### src/rtl/code_entry_if.sv
// Code hand-off bundle between code_entry (master) and the checker (slave).
// Carries the packed digits, the valid/ack handshake and the set/attempt tag.
interface code_entry_if #(
  parameter int DIGITS = 4
);
  logic [2*DIGITS-1:0] code;
  logic                code_valid;
  logic                code_is_set;
  logic                code_ack;

  modport master (
    output code,
    output code_valid,
    output code_is_set,
    input  code_ack
  );

  modport slave (
    input  code,
    input  code_valid,
    input  code_is_set,
    output code_ack
  );
endinterface

### src/rtl/code_entry.sv
// Push-button digit entry: synchronize/debounce key, collect DIGITS 2-bit digits, present via valid/ack.
// Optional inactivity timeout on partial entries when CODE_ENTRY_TIMEOUT_EN is defined.
//
// state   | meaning
// COLLECT | accepting digits, digit_count < DIGITS
// PRESENT | full code presented, waiting for code_ack
module code_entry #(
  parameter int DIGITS          = 4,
  parameter int DEBOUNCE_CYCLES = 16,
  parameter int TIMEOUT_CYCLES  = 1000000
) (
  input  logic                         clk,
  input  logic                         reset,
  input  logic                         key_i,
  input  logic [1:0]                   bits_i,
  input  logic                         mode_set_i,
  input  logic                         clear_i,
  code_entry_if.master                 code_if,
  output logic [$clog2(DIGITS+1)-1:0]  digit_count_o,
  output logic                         digit_stb_o,
  output logic                         timeout_o
);

  localparam int CW  = $clog2(DIGITS + 1);
  localparam int DBW = $clog2(DEBOUNCE_CYCLES);

  typedef enum logic {COLLECT = 1'b0, PRESENT = 1'b1} state_t;

  state_t              state_q, state_d;
  logic [2*DIGITS-1:0] code_q, code_d;
  logic [CW-1:0]       count_q, count_d;
  logic                is_set_q, is_set_d;
  logic                stb_q, stb_d;

  logic                key_meta_q, key_s_q;
  logic                key_db_q, key_db_d;
  logic                key_db_prev_q;
  logic [DBW-1:0]      db_cnt_q, db_cnt_d;
  logic                press;
  logic                accept;

  // Debouncer: key_db follows key_s only after it has differed for DEBOUNCE_CYCLES cycles
  always_comb begin
    key_db_d = key_db_q;
    db_cnt_d = '0;
    if (key_s_q != key_db_q) begin
      if (db_cnt_q == DBW'(DEBOUNCE_CYCLES - 1)) begin
        key_db_d = key_s_q;
      end else begin
        db_cnt_d = db_cnt_q + 1'b1;
      end
    end
  end

  assign press  = key_db_q & ~key_db_prev_q;
  assign accept = (state_q == COLLECT) && press && !clear_i && (count_q < CW'(DIGITS));

  always_ff @(posedge clk or posedge reset) begin
    if (reset) begin
      key_meta_q    <= 1'b0;
      key_s_q       <= 1'b0;
      key_db_q      <= 1'b0;
      key_db_prev_q <= 1'b0;
      db_cnt_q      <= '0;
    end else begin
      key_meta_q    <= key_i;
      key_s_q       <= key_meta_q;
      key_db_q      <= key_db_d;
      key_db_prev_q <= key_db_q;
      db_cnt_q      <= db_cnt_d;
    end
  end

`ifdef CODE_ENTRY_TIMEOUT_EN
  localparam int TW = $clog2(TIMEOUT_CYCLES + 1);

  logic [TW-1:0] timer_q, timer_d;
  logic          timeout_q;
  logic          expire;

  assign expire = (state_q == COLLECT) && !clear_i && !accept && (count_q != '0)
                  && (timer_q == TW'(TIMEOUT_CYCLES - 1));

  always_comb begin
    timer_d = '0;
    if ((state_q == COLLECT) && !clear_i && !accept && !expire && (count_q != '0)) begin
      timer_d = timer_q + 1'b1;
    end
  end

  always_ff @(posedge clk or posedge reset) begin
    if (reset) begin
      timer_q   <= '0;
      timeout_q <= 1'b0;
    end else begin
      timer_q   <= timer_d;
      timeout_q <= expire;
    end
  end

  assign timeout_o = timeout_q;
`else
  logic expire;

  assign expire    = 1'b0;
  assign timeout_o = 1'b0;
`endif

  always_comb begin
    state_d  = state_q;
    code_d   = code_q;
    count_d  = count_q;
    is_set_d = is_set_q;
    stb_d    = 1'b0;
    if (clear_i) begin
      code_d  = '0;
      count_d = '0;
      state_d = COLLECT;
    end else begin
      unique case (state_q)
        COLLECT: begin
          if (accept) begin
            for (int i = 0; i < DIGITS; i++) begin
              if (count_q == CW'(i)) code_d[2*i +: 2] = bits_i;
            end
            count_d = count_q + 1'b1;
            stb_d   = 1'b1;
            if (count_q == CW'(DIGITS - 1)) begin
              state_d  = PRESENT;
              is_set_d = mode_set_i;
            end
          end else if (expire) begin
            code_d  = '0;
            count_d = '0;
          end
        end
        PRESENT: begin
          // A press landing with the ack is dropped, not carried into the next code
          if (code_if.code_ack) begin
            code_d  = '0;
            count_d = '0;
            state_d = COLLECT;
          end
        end
        default: state_d = COLLECT;
      endcase
    end
  end

  always_ff @(posedge clk or posedge reset) begin
    if (reset) begin
      state_q  <= COLLECT;
      code_q   <= '0;
      count_q  <= '0;
      is_set_q <= 1'b0;
      stb_q    <= 1'b0;
    end else begin
      state_q  <= state_d;
      code_q   <= code_d;
      count_q  <= count_d;
      is_set_q <= is_set_d;
      stb_q    <= stb_d;
    end
  end

  assign code_if.code        = code_q;
  assign code_if.code_valid  = (state_q == PRESENT);
  assign code_if.code_is_set = is_set_q;
  assign digit_count_o       = count_q;
  assign digit_stb_o         = stb_q;

endmodule

### src/flat_wrapper.sv
// flat-port wrapper written by rule: the top's interface ports become plain ports
module code_entry_flat 
#(
  parameter int DIGITS          = 4,
  parameter int DEBOUNCE_CYCLES = 16,
  parameter int TIMEOUT_CYCLES  = 1000000
)
  (clk, reset, key_i, bits_i, mode_set_i, clear_i, digit_count_o, digit_stb_o, timeout_o, code_if_code, code_if_code_valid, code_if_code_is_set, code_if_code_ack);
  code_entry_if #(.DIGITS(DIGITS)) code_if_i ();
  input  logic clk;
  input  logic reset;
  input  logic key_i;
  input  logic [1:0] bits_i;
  input  logic mode_set_i;
  input  logic clear_i;
  output logic [$clog2(DIGITS+1)-1:0] digit_count_o;
  output logic digit_stb_o;
  output logic timeout_o;
  output wire logic [$bits(code_if_i.code)-1:0] code_if_code;
  output wire logic [$bits(code_if_i.code_valid)-1:0] code_if_code_valid;
  output wire logic [$bits(code_if_i.code_is_set)-1:0] code_if_code_is_set;
  input wire logic [$bits(code_if_i.code_ack)-1:0] code_if_code_ack;
  assign code_if_code = code_if_i.code;
  assign code_if_code_valid = code_if_i.code_valid;
  assign code_if_code_is_set = code_if_i.code_is_set;
  assign code_if_i.code_ack = code_if_code_ack;
  code_entry #(.DIGITS(DIGITS), .DEBOUNCE_CYCLES(DEBOUNCE_CYCLES), .TIMEOUT_CYCLES(TIMEOUT_CYCLES)) u_core (.clk(clk), .reset(reset), .key_i(key_i), .bits_i(bits_i), .mode_set_i(mode_set_i), .clear_i(clear_i), .code_if(code_if_i), .digit_count_o(digit_count_o), .digit_stb_o(digit_stb_o), .timeout_o(timeout_o));
endmodule
### config.mk
export PLATFORM = ihp-sg13g2
export DESIGN_NAME = code_entry_flat
export DESIGN_NICKNAME = d
export VERILOG_FILES = /design/src/rtl/code_entry_if.sv /design/src/rtl/code_entry.sv /design/src/flat_wrapper.sv
export SDC_FILE = /design/constraint.sdc
export NUM_CORES = 1
export LEC_CHECK = 0
export BUFFER_PORTS_ARGS = -buffer_cell sg13g2_buf_2
export CORE_AREA = 20 20 83 86
export DETAILED_ROUTE_END_ITERATION = 10
export DIE_AREA = 0 0 103 106
export HOLD_SLACK_MARGIN = 0.02
export PLACE_DENSITY = 0.78
export SKIP_LAST_GASP = 1
export SLEW_MARGIN = 20
export SYNTH_ARGS = -nofsm -noshare
export SYNTH_HDL_FRONTEND = slang
export SYNTH_SLANG_ARGS = --single-unit
export TNS_END_PERCENT = 5
### constraint.sdc
create_clock -name clk -period 0.9 [get_ports clk]
set_input_delay 0.045 -clock clk [delete_from_list [all_inputs] [get_ports clk]]
set_output_delay 0.045 -clock clk [all_outputs]
set_load 0.02 [all_outputs]
### Word-level counts from Yosys, hierarchy flattened

Index checks and enable logic that the tools add are counted.

| storage, ports and cells | value |
|---|---|
| register bits after elaboration | 22 |
| bits of input ports | 8 |
| output and inout bits | 15 |
| word-level logic and storage cells | 65 |

| cells by class | value |
|---|---|
| add/sub/neg operators | 2 |
| $lt $le $gt $ge | 1 |
| equality and inequality tests | 11 |
| multiplexer cells | 22 |
| bitwise gates (word level) | 4 |
| reduce and logical (&&, ||, !) cells | 12 |

Operators by type and width:

| cell | number |
|---|---|
| $mux 8 | 3 |
| $pmux 8 s2 | 1 |
| $ne 3x3->1 const B | 5 |
| $reduce_and 3->1 | 4 |
| $mux 3 | 3 |
| $mux 2 | 4 |
| $mux 4 | 2 |
| $mux 1 | 7 |
| $eq 3x2->1 const B | 2 |
| $pmux 3 s2 | 1 |
| $add 4x1->4 const B | 1 |
| $eq 4x4->1 const B | 1 |
| $reduce_and 2->1 | 2 |
| $reduce_and 4->1 | 1 |
| $add 3x1->3 const B | 1 |
| $eq 3x1->1 const B | 1 |
| $logic_and 1x1->1 | 3 |
| $logic_not 3->1 | 1 |
| $lt 3x3->1 const B | 1 |
| $ne 3x2->1 const B | 1 |
| $not 1->1 | 3 |
| $pmux 1 s2 | 1 |
| $and 1x1->1 | 1 |
| $logic_not 1->1 | 1 |
| $ne 1x1->1 | 1 |

### Logic depth before layout (Yosys ltp)

Gate-level depths: netlist (run 1).

| logic depth | value |
|---|---|
| depth in word-level cells | 8 |
| mapped depth | 5 |
| gate-level depth less buffers | 4 |

### Worst setup path after synthesis (run 1)

Ideal clock, no wire load.

| timing | value |
|---|---|
| path type | reg2reg |
| from | register u_core.state_q (netlist: u_core.code_if.code_valid) |
| to | register u_core.code_q[5] (netlist: u_core.code_if.code[5]) |
| library setup time | 0.119 ns |
| arrival | 0.889 ns |
| required time | 0.781 ns |
| slack | -0.108 ns |
| stages on the path, launching flop included | 6 |
| buffers on the path | 1 |
| clock period less this slack | 1.008 ns |
| cells stage by stage | dfrbpq_1 > nor2b_1 > a221oi_1 > buf_8 > nor3_2 > a21o_1 |

| between the ends | value |
|---|---|
| cells in the longest elaborated chain, start to end | 6 |
| elaborated cells between the ends (all ways) | 10 |
| classes of those cells | 3 x eq/ne; 2 x mux; 1 x bitwise; 4 x reduce/logical |

Ends and longest elaborated chain:

| element | line | text |
|---|---|---|
| start: declaration | code_entry.sv:29 | `state_t state_q, state_d;` |
| start signal: assignment | code_entry.sv:158 | `state_q <= state_d;` |
| $not 1->1 (no source line) | n/a |  |
| $logic_and 1x1->1 (3 in series) | code_entry.sv:56 | `assign accept = (state_q == COLLECT) && press && !clear_i && (count_q < CW'(DIGITS));` |
| $ne 3x2->1 (no source line) | n/a |  |
| $reduce_and 3->1 (no source line) | n/a |  |
| end signal: assignment | code_entry.sv:159 | `code_q <= code_d;` |
| end: declaration | code_entry.sv:30 | `logic [2*DIGITS-1:0] code_q, code_d;` |

Parallel ways exist; a longest one is shown, timed or not.
A chain may end at the register's enable or synchronous reset.

### Final worst setup path (run 1)

| timing | value |
|---|---|
| from | register u_core.key_db_q |
| to | register u_core.code_q[7] (netlist: u_core.code_if.code[7]) |

| between the ends | value |
|---|---|
| cells in the longest elaborated chain, start to end | 6 |

Ends and longest elaborated chain:

| element | line | text |
|---|---|---|
| start: declaration | code_entry.sv:36 | `logic key_db_q, key_db_d;` |
| start signal: assignment | code_entry.sv:68 | `key_db_q <= key_db_d;` |
| $and 1x1->1 | code_entry.sv:55 | `assign press = key_db_q & ~key_db_prev_q;` |
| $logic_and 1x1->1 (3 in series) | code_entry.sv:56 |  |
| $ne 3x2->1 (no source line) | n/a |  |
| $reduce_and 3->1 (no source line) | n/a |  |

No other way between the ends.

==> impl_metrics.json, run 1 <==
{
  "reg2reg_to": "u_core.code_if.code[7]",
  "worstHoldEndpoint": "u_core.code_if.code[6]",
  "timing_hold_violations_final": 0,
  "h_tree_level_count": 2,
  "setup_violations": 4,
  "internal_power_w": 0.00150,
  "p_comb_share_pct": 5.4,
  "slew-limit-headroom_pct": 92.1,
  "critPathCaptureType": "register",
  "finish.cell_count_without_fillers": 135,
  "synth_flop_cell": "dfrbpq_1",
  "synth_cells": 92,
  "p_per_area_mw_per_mm2": 819,
  "grt_max_degree": 9,
  "cts_root_buf": "buf_2",
  "clock_sink_count": 22,
  "pre_cts_slack_ns": -0.0255,
  "detail-route-antenna-nets": 0,
  "synth_top_area_cell": "dfrbpq_1",
  "layout-area-overhead-vs-synth_pct": 23.8,
  "crit_slowest_cell": "dfrbpq_2",
  "design.die.area_mm2": 0.0109,
  "worstSetupStartpointType": "register",
  "post_drt_wl_per_cell_um": 22.1,
  "ys_seq_elements": 22,
  "post-route-min-period_ns": 0.917,
  "antennaDiodeCount": 0,
  "reg2reg_slack_ns": -0.02,
  "wl_um": 2980,
  "critPathMaxFanout": 7,
  "dp_cells": 121,
  "synth_area_mm2": 0.00174,
  "layout_setup_ws_ns": -0.0165,
  "ctsLongestPathBuffers": 2,
  "number_of_fillers_in_the_final_layout": 213,
  "regArea_mm2": 0.00108,
  "timing.fmax_mhz": 1090,
  "worst_r2r_startpoint": "u_core.key_db_q",
  "fanout_violations": 0,
  "netlist-cell-type-count": 21,
  "synth_area_per_cell_um2": 18.9,
  "unrepaired_setup_endpoints_after_global_routing": "yes",
  "wirelength_metal2_um": 1640,
  "buffer_ports.inserted": 21,
  "vias": 744,
  "die_w_um": 103,
  "drt-pass1-iter-count": 4,
  "required_ns": 0.96,
  "drv_cap": 0,
  "synth.net_count": 100,
  "grt_overflow_total": 0,
  "dr_wl_metal4_um": 52,
  "grt_util_all_layers_pct": 4.12,
  "worst_r2r_path_depth": 6,
  "vias_per_cell": 5.51,
  "worst_min_path_start": "bits_i[0]",
  "synth_most_common_cell": "dfrbpq_1",
  "min_delay_path_depth": 3,
  "synth_warnings": 1,
  "largest_cells_by_area_after_synthesis": "dfrbpq_1 62%, o21ai_1 8.9%, nor2_1 5.0%",
  "multiInputGateArea_um2": 601,
  "fin_nets": 143,
  "area_post_placement_mm2": 0.00198,
  "antenna_found_initial": 0,
  "clkTransAtPathRegs_ns": 0.06,
  "synth_largest_type_area_fraction_pct": 62.1,
  "worst_stage_delay_on_the_critical_path_ns": 0.20,
  "failed_checks": "negative setup slack",
  "vdd_drop_max_v": 0.00553,
  "cts_buffer_count": 5,
  "path_class": "register to register",
  "outcome": "finished with violations",
  "min_path_type": "primary input to register",
  "first_global_vias": 781,
  "synth_sequential_area_ratio_pct": 62.1,
  "leakage_power_total_nw": 112,
  "floorplan.initialDensity_pct": 46.0,
  "detail_route.iter0.violations": 31,
  "timing.critical_path.mode_cell": "o21ai_1",
  "clk-insertion-delay-late_ns": 0.20,
  "setup-tns-final_ns": -0.0421,
  "stdcell_area_mm2": 0.00215,
  "p_sw_w": 0.000263,
  "drive_gt1_share_pct": 28.1,
  "fp-row-count": 16,
  "cts_tree": "done",
  "core_footprint_mm2": 0.00377,
  "wire_length_of_the_first_global_routing_pass_um": 4700,
  "tap_cells": 0,
  "fp.dieH_um": 106,
  "slew_viol_final": 0,
  "i_o_pin_count": 23,
  "synth_top_cells_by_count": "22 x dfrbpq_1, 17 x o21ai_1, 12 x nor2_1",
  "part_of_the_total_power_dissipated_in_the_clock_network_pct": 18.2,
  "seq_power_share_pct": 76.4,
  "critPathArrivalTime_ns": 0.98,
  "detailroute.wirelength.metal3_um": 1290,
  "place_congestion": 0.473,
  "fin_crit_sh_pct": 102,
  "power_switching_share_pct": 14.9,
  "route.detailed.drc": 0,
  "dp_hpwl_um": 2250,
  "tightest_slew_ns": 0.197,
  "crit_path_cell_trace": "nor2b_2 -> a221oi_1 -> buf_2 -> buf_8 -> o21ai_1 -> o21ai_1",
  "finClkSkew_ns": 0.00969
}
==> cell usage in the layout, fill, tap and decap left out <==
master,count
buf_2,31
dfrbpq_1,19
o21ai_1,17
nor2_1,11
nand2_1,8
inv_1,7
buf_1,7
dlygate4sd3_1,4
nand3_1,3
a21o_1,3
nand2b_1,3
dfrbpq_2,3
nor3_1,2
nand4_1,2
mux2_1,2
xnor2_1,2
xor2_1,2
nor2_2,1
nor2b_2,1
a221oi_1,1
or2_1,1
and2_1,1
nor3_2,1
nor2b_1,1
tielo,1
buf_8,1
==> metal layers <==
metal   GRT usage (%)  part of all wire (%)  vias to the layer above
Metal5              0                 0.034                        -
Metal3           6.29                    43                       12
Metal2           10.9                    55                      317
Metal4              0                   1.7                        2
Metal1              -                     -                      413
==> power by group through the flow <==
| stage | Clock, W | Sequential, W | Combinational, W |
|---|---|---|---|
| CTS | 0.000327 | 0.00134 | 0.0000864 |
| floorplan | 0 | 0.00137 | 0.0000461 |
| detailed placement | 0 | 0.00137 | 0.0000781 |
| finish | 0.000320 | 0.00134 | 0.0000957 |
| global route | 0.000365 | 0.00134 | 0.000106 |
| global placement | 0 | 0.00137 | 0.0000757 |
==> layout make-up <==
cell class | instances | share of cell area (%)
Clock inverter | 2 | 0.506
Timing Repair Buffer | 38 | 17.5
Multi-Input combinational cell | 62 | 27.9
Sequential cell | 22 | 50.4
Tie cell | 1 | 0.338
Clock buffer | 5 | 2.11
Inverter | 5 | 1.27
==> repair_timing <==
| action | 4_1_cts | 5_1_grt |
|---|---|---|
| cloned | 0 | 0 |
| setup endpoints to repair | 6 | 13 |
| endpoints found under the hold margin | 2 | 2 |
| pin swaps | 0 | 2 |
| hold buffers | 2 | 2 |
| gates resized for setup | 2 | 3 |
| setup buffers | 3 | 0 |
==> flip-flops by register name, summed over array words and instances (netlist names) <==
signal	cells
u_core.key_meta_q	1
u_core.key_db_prev_q	1
u_core.digit_count_o	3
u_core.code_if.code	8
u_core.digit_stb_o	1
u_core.key_s_q	1
u_core.key_db_q	1
u_core.code_if.code_is_set	1
u_core.code_if.code_valid	1
u_core.db_cnt_q	4
==> how the worst max path moves through the flow <==
| stage | from | to | slack (ns) |
|---|---|---|---|
| 6_report | u_core.key_db_q | u_core.code_if.code[7] | -0.02 |
| 4_1_cts | u_core.key_db_q | u_core.digit_count_o[1] | 0.001 |
| 3_3_place_gp | u_core.key_db_q | u_core.code_if.code[1] | 0.02 |
| 2_1_floorplan | u_core.code_if.code_valid | u_core.code_if.code[5] | -0.04 |
| 3_5_place_dp | u_core.key_db_q | u_core.digit_count_o[1] | -0.03 |
| 5_1_grt | u_core.key_db_q | u_core.code_if.code[0] | -0.12 |
==> through the flow <==
stage | hold WS (ns) | total power, W | util [%]
6_report | 0.0444 | 0.00176 | 57.0
5_1_grt | 0.0452 | 0.00181 | 57.0
4_1_cts | 0.0217 | 0.00176 | 55.6
3_5_place_dp | 0.137 | 0.00145 | 52.5
3_3_place_gp | 0.137 | 0.00144 | 52.5
2_1_floorplan | 0.0772 | 0.00142 | -
==> critical path, delay by kind of cell (launching register included) <==
kind	cells	cell delay, ns
buf+inv	2	0.24
flops	1	0.20
compound gates	3	0.26
simple gates	1	0.08
==> cells by family after synthesis <==
| group | count (synthesis) | synth area share (%) |
|---|---|---|
| buffers and inverters | 7 | 3.34 |
| flip-flops | 22 | 62.1 |
| AO/OA/AOI/OAI | 21 | 11.9 |
| AND/OR/NAND/NOR | 35 | 16.8 |
| multiplexers | 2 | 2.09 |
| other | 1 | 0.418 |
| XOR/XNOR | 4 | 3.34 |
(Power assumes the default switching activity.)
==> inputs of run 2 (changes only) <==
CELL_PAD_IN_SITES_DETAIL_PLACEMENT = 1   (was default)
CELL_PAD_IN_SITES_GLOBAL_PLACEMENT = 1   (was default)
CORE_AREA = default   (was 20 20 83 86)
CORE_MARGIN = 20   (was default)
CORE_UTILIZATION = 38   (was default)
DIE_AREA = default   (was 0 0 103 106)
PLACE_DENSITY = 0.81   (was 0.78)
==> run 2 against run 1 <==
The run still ends with negative setup slack unresolved. Non-clock buffer count rose by 4. First-iteration DRC count increased by 94%. Setup slack got worse by 0.011 ns. Routed wire length rose by 15%. Final cell count grew 3.7%. Total power grew 1.4%. Combinational power about the same. Critical path type unchanged. Largest cell class unchanged. Largest power group unchanged.
==> impl_metrics.json, run 2 (same netlist as run 1, synthesis figures left out) <==
{
  "outcome": "finished with violations",
  "failed_checks": "negative setup slack",
  "critPathArrivalTime_ns": 1.01,
  "dp_hpwl_um": 2670,
  "finClkSkew_ns": 0.00934,
  "buffer_ports.inserted": 21,
  "antennaDiodeCount": 0,
  "clk-insertion-delay-late_ns": 0.20,
  "leakage_power_total_nw": 130,
  "p_per_area_mw_per_mm2": 817,
  "fin_nets": 147,
  "wire_length_of_the_first_global_routing_pass_um": 5390,
  "detail-route-antenna-nets": 0,
  "p_sw_w": 0.000278,
  "unrepaired_setup_endpoints_after_global_routing": "yes",
  "post-route-min-period_ns": 0.928,
  "clock_sink_count": 22,
  "crit_slowest_cell": "dfrbpq_2",
  "worst_setup_path_startpoint": "u_core.key_db_q",
  "internal_power_w": 0.00151,
  "finish.cell_count_without_fillers": 140,
  "min_path_type": "primary input to register",
  "stdcell_area_mm2": 0.00218,
  "worstSetupStartpointType": "register",
  "mostFrequentLayoutCell": "buf_2",
  "fp-row-count": 17,
  "required_ns": 0.99,
  "vias": 807,
  "cts_tree": "done",
  "design.die.area_mm2": 0.0116,
  "worst_min_path_start": "clear_i",
  "path_class": "register to register",
  "maxUsedRoutingLayer": "Metal4",
  "place_congestion": 0.469,
  "drv_cap": 0,
  "slew-limit-headroom_pct": 91.5,
  "critPathMaxFanout": 7,
  "vdd_drop_max_v": 0.00319,
  "worst_stage_delay_on_the_critical_path_ns": 0.21,
  "vias_per_cell": 5.76,
  "detail_route.iter0.violations": 60,
  "post_drt_wl_per_cell_um": 24.5,
  "slew_viol_final": 0,
  "floorplan.initialDensity_pct": 40.2,
  "detailroute.wirelength.metal3_um": 1470,
  "worst_r2r_startpoint": "u_core.key_db_q",
  "fin_crit_sh_pct": 103,
  "cts_buffer_count": 5,
  "tightest_slew_ns": 0.213,
  "clkTransAtPathRegs_ns": 0.07,
  "fp.dieH_um": 108,
  "wl_um": 3430,
  "wirelength_metal2_um": 1850,
  "cts_root_buf": "buf_2",
  "reg2reg_slack_ns": -0.03,
  "area_post_placement_mm2": 0.00200,
  "hold_slack_ns": 0.0796,
  "drt-pass1-iter-count": 4,
  "commonest_cells_after_routing_fill_and_taps_aside": "30 x buf_2, 19 x dfrbpq_1, 17 x o21ai_1, 12 x buf_1, 11 x nor2_1",
  "power_switching_share_pct": 15.6,
  "layout-area-overhead-vs-synth_pct": 25.8,
  "route.detailed.drc": 0,
  "layout_setup_ws_ns": -0.0276,
  "tap_cells": 0,
  "core_footprint_mm2": 0.00432,
  "antenna_found_initial": 0,
  "ctsLongestPathBuffers": 2,
  "p_comb_share_pct": 5.4,
  "die_w_um": 108,
  "setup_violations": 2,
  "i_o_pin_count": 23,
  "drive_gt1_share_pct": 26.4,
  "timing.critical_path.mode_cell": "a21o_1",
  "timing_hold_violations_final": 0,
  "part_of_the_total_power_dissipated_in_the_clock_network_pct": 19.4,
  "dr_wl_metal4_um": 116,
  "setup-tns-final_ns": -0.0538,
  "h_tree_level_count": 2,
  "critPathCaptureType": "register",
  "crit_path_cell_trace": "nor2b_2 -> a221oi_1 -> buf_2 -> a21o_1 -> a21o_1",
  "grt_overflow_total": 0,
  "first_global_vias": 852,
  "fanout_violations": 0,
  "dp_cells": 123,
  "timing.fmax_mhz": 1080,
  "grt_max_degree": 9,
  "grt_util_all_layers_pct": 4.41,
  "largest_register_ff_count": 8,
  "seq_power_share_pct": 75.2
}
run 2: power groups by stage:
| stage | sequential, W | clock (W) | combinational [W] |
|---|---|---|---|
| 2_1_floorplan | 0.00137 | 0 | 0.0000461 |
| 3_3_place_gp | 0.00137 | 0 | 0.0000800 |
| 3_5_place_dp | 0.00137 | 0 | 0.0000823 |
| 4_1_cts | 0.00134 | 0.000352 | 0.0000889 |
| 5_1_grt | 0.00134 | 0.000402 | 0.000105 |
| 6_report | 0.00134 | 0.000346 | 0.0000958 |
run 2: worst paths after layout:
check	end	cells past startpoint
setup / recovery	u_core.code_if.code[4]	5
hold / removal	u_core.code_if.code_valid	3
setup reg to reg	u_core.code_if.code[4]	5
hold reg to reg	u_core.key_s_q	0
max in group asynchronous	u_core.code_if.code[7]	3
min in group asynchronous	u_core.db_cnt_q[3]	2
run 2: timing repair:
item,CTS,global route
hold endpoints to repair,2,3
setup endpoints to repair,11,14
hold buffers,2,3
setup buffers,0,4
gates resized for setup,1,2
pin swaps,0,3
run 2: cell type report:
| cell class | count | area [um^2] |
|---|---|---|
| Inverter | 5 | 27.2 |
| Tie cell | 1 | 7.26 |
| Timing Repair Buffer | 42 | 403 |
| Multi-Input combinational cell | 62 | 601 |
| Clock inverter | 2 | 10.9 |
| Sequential cell | 22 | 1080 |
| Fill cell | 302 | 2130 |
| Clock buffer | 6 | 52.6 |
run 2: critical path: cells and delay by family, from the launching register on:
kind                   cells  cell delay, ns
buffers and inverters      1            0.16
DFF                        1            0.21
and+or+nand+nor            1            0.09
AOI/OAI and AO/OA          3            0.36
run 2: routing by layer:
metal   vias to the layer above  global-route usage (%)
Metal1                      421                       -
Metal2                      365                    11.4
Metal3                       21                    6.60
Metal4                        0                   0.347
Metal5                        -                       0
run 2: per-stage QoR:
stage | setup slack [ns] | utilization (%) | total power (W)
6_report | -0.0276 | 50.6 | 0.00178
5_1_grt | -0.115 | 50.6 | 0.00185
4_1_cts | -0.0266 | 48.7 | 0.00178
3_5_place_dp | -0.00712 | 46.4 | 0.00145
3_3_place_gp | 0.0148 | 46.4 | 0.00145
2_1_floorplan | -0.0375 | - | 0.00142
==> inputs of run 3 (changes only) <==
CORE_UTILIZATION = 42   (was 38)
PLACE_DENSITY = 0.85   (was 0.81)
clock period = 1 ns   (was 0.9 ns; I/O delays follow)
==> run 3 against run 2 <==
Critical endpoint unchanged. The flow now finishes without violations. Setup slack better by 0.040 ns. Highest routed layer unchanged. Non-clock buffer count is 6 lower. Routed wire length is 5.7% lower.
==> impl_metrics.json, run 3 (same netlist as run 1, synthesis figures left out) <==
{
  "core_footprint_mm2": 0.00386,
  "vdd_drop_max_v": 0.00337,
  "i_o_pin_count": 23,
  "grt_max_degree": 9,
  "wirelength_metal2_um": 1910,
  "fin_nets": 141,
  "tightest_slew_ns": 0.222,
  "ctsLongestPathBuffers": 2,
  "min_path_type": "primary input to register",
  "critPathMaxFanout": 4,
  "clk-insertion-delay-late_ns": 0.19,
  "finClkSkew_ns": 0.00358,
  "fp-row-count": 16,
  "post_drt_wl_per_cell_um": 24.3,
  "dr_wl_metal4_um": 35,
  "slew-limit-headroom_pct": 91.1,
  "outcome": "finished, final reports clean",
  "worstSetupStartpointType": "primary input",
  "leakage_power_total_nw": 106,
  "maxUsedRoutingLayer": "Metal4",
  "dp_hpwl_um": 2590,
  "detail_route.iter0.violations": 67,
  "detailroute.wirelength.metal3_um": 1290,
  "critPathArrivalTime_ns": 1.07,
  "clock_sink_count": 22,
  "wl_um": 3230,
  "design_power_total_w": 0.00158,
  "tap_cells": 0,
  "setup_violations": 0,
  "fanout_violations": 0,
  "p_per_area_mw_per_mm2": 739,
  "cts_tree": "done",
  "timing_hold_violations_final": 0,
  "path_class": "primary input to register",
  "critPathCaptureType": "register",
  "slew_viol_final": 0,
  "grt_overflow_total": 0,
  "design.die.area_mm2": 0.0109,
  "timing.fmax_mhz": 1010,
  "buffer_ports.inserted": 21,
  "cts_buffer_count": 5,
  "grt_util_all_layers_pct": 4.56,
  "drv_cap": 0,
  "cts_root_buf": "buf_2",
  "post-route-min-period_ns": 0.988,
  "route.detailed.drc": 0,
  "vias_per_cell": 5.71,
  "required_ns": 1.08,
  "fp.dieH_um": 104,
  "die_w_um": 104,
  "antenna_found_initial": 0,
  "largest_register_ff_count": 8,
  "wire_length_of_the_first_global_routing_pass_um": 5410,
  "drive_gt1_share_pct": 26.3,
  "first_global_vias": 824,
  "commonest_cells_after_routing_fill_and_taps_aside": "28 x buf_2, 20 x dfrbpq_1, 17 x o21ai_1, 12 x nor2_1",
  "unrepaired_setup_endpoints_after_global_routing": "yes",
  "fin_crit_sh_pct": 98.8,
  "drt-pass1-iter-count": 4,
  "vias": 759,
  "floorplan.initialDensity_pct": 45.0,
  "number_of_fillers_in_the_final_layout": 266,
  "clkTransAtPathRegs_ns": 0.06,
  "place_congestion": 0.500,
  "antennaDiodeCount": 0,
  "detail-route-antenna-nets": 0,
  "mostFrequentLayoutCell": "buf_2",
  "h_tree_level_count": 2,
  "layout-area-overhead-vs-synth_pct": 22.8,
  "hold_slack_ns": 0.0352
}
run 3: changes by cell type in the layout (fill, tap and decap cells not counted), sizes merged:
cell         before  now
buf              43   39
dlygate4sd3       5    2
run 3: final timing paths:
check | start | end | slack (ns) | cells past startpoint
max reg2reg | u_core.key_db_q | u_core.code_if.code[4] | 0.04 | 6
min in group asynchronous | reset | u_core.db_cnt_q[2] | 0.21 | 2
max in group asynchronous | reset | u_core.digit_count_o[2] | 0.58 | 3
min | bits_i[0] | u_core.code_if.code[6] | 0.04 | 3
min reg2reg | u_core.key_meta_q | u_core.key_s_q | 0.20 | 0
max | code_if_code_ack | u_core.code_if.code[4] | 0.01 | 7
run 3: what timing repair did:
item,CTS,global route
endpoints found under the hold margin,2,0
resized for setup,2,4
pin swaps,1,1
setup buffers,2,1
endpoints found under the setup margin,4,11
hold buffers,2,0
cloned,0,0
run 3: through the flow:
step / setup WS (ns) / utilization [%] / area (um^2) / instances / TNS, ns
finish: 0.0123 / 55.2 / 2130 / 133 / 0
global route: -0.0337 / 55.2 / 2130 / 133 / -0.216
CTS: 0.0104 / 54.3 / 2100 / 133 / 0
detailed placement: -0.0165 / 51.5 / 1990 / 122 / -0.0405
global placement: 0.0636 / 51.5 / 1990 / 122 / 0
floorplan: 0.00303 / - / 1740 / 92 / 0
run 3: critical path: stages:
cell and delay (ns):
dlygate4sd3_1 0.36, buf_2 0.08, a221oi_1 0.19, buf_4 0.16
buf_8 0.08, nor3_1 0.04, a21o_1 0.11
run 3: per-layer routing:
layer	up-vias	global-route usage, %
Metal3	4	6.36
Metal4	0	0
Metal5	-	0
Metal1	407	-
Metal2	348	12.8
run 3: area by class of cell:
cell class | instances | area [um^2] | share of cell area (%)
sequential | 22 | 1080 | 50.7
multi-input combinational | 62 | 599 | 28.1
timing repair buffer | 36 | 361 | 16.9
clock buffer | 5 | 45.4 | 2.13
inverter | 5 | 27.2 | 1.28
clock inverter | 2 | 10.9 | 0.511
tie | 1 | 7.26 | 0.340
run 3: where the power goes:
part / internal, W / total, W / switching, W
combinational: 0.0000406 / 0.0000863 / 0.0000457
sequential: 0.00120 / 0.00121 / 0.00000952
clock: 0.000106 / 0.000279 / 0.000173
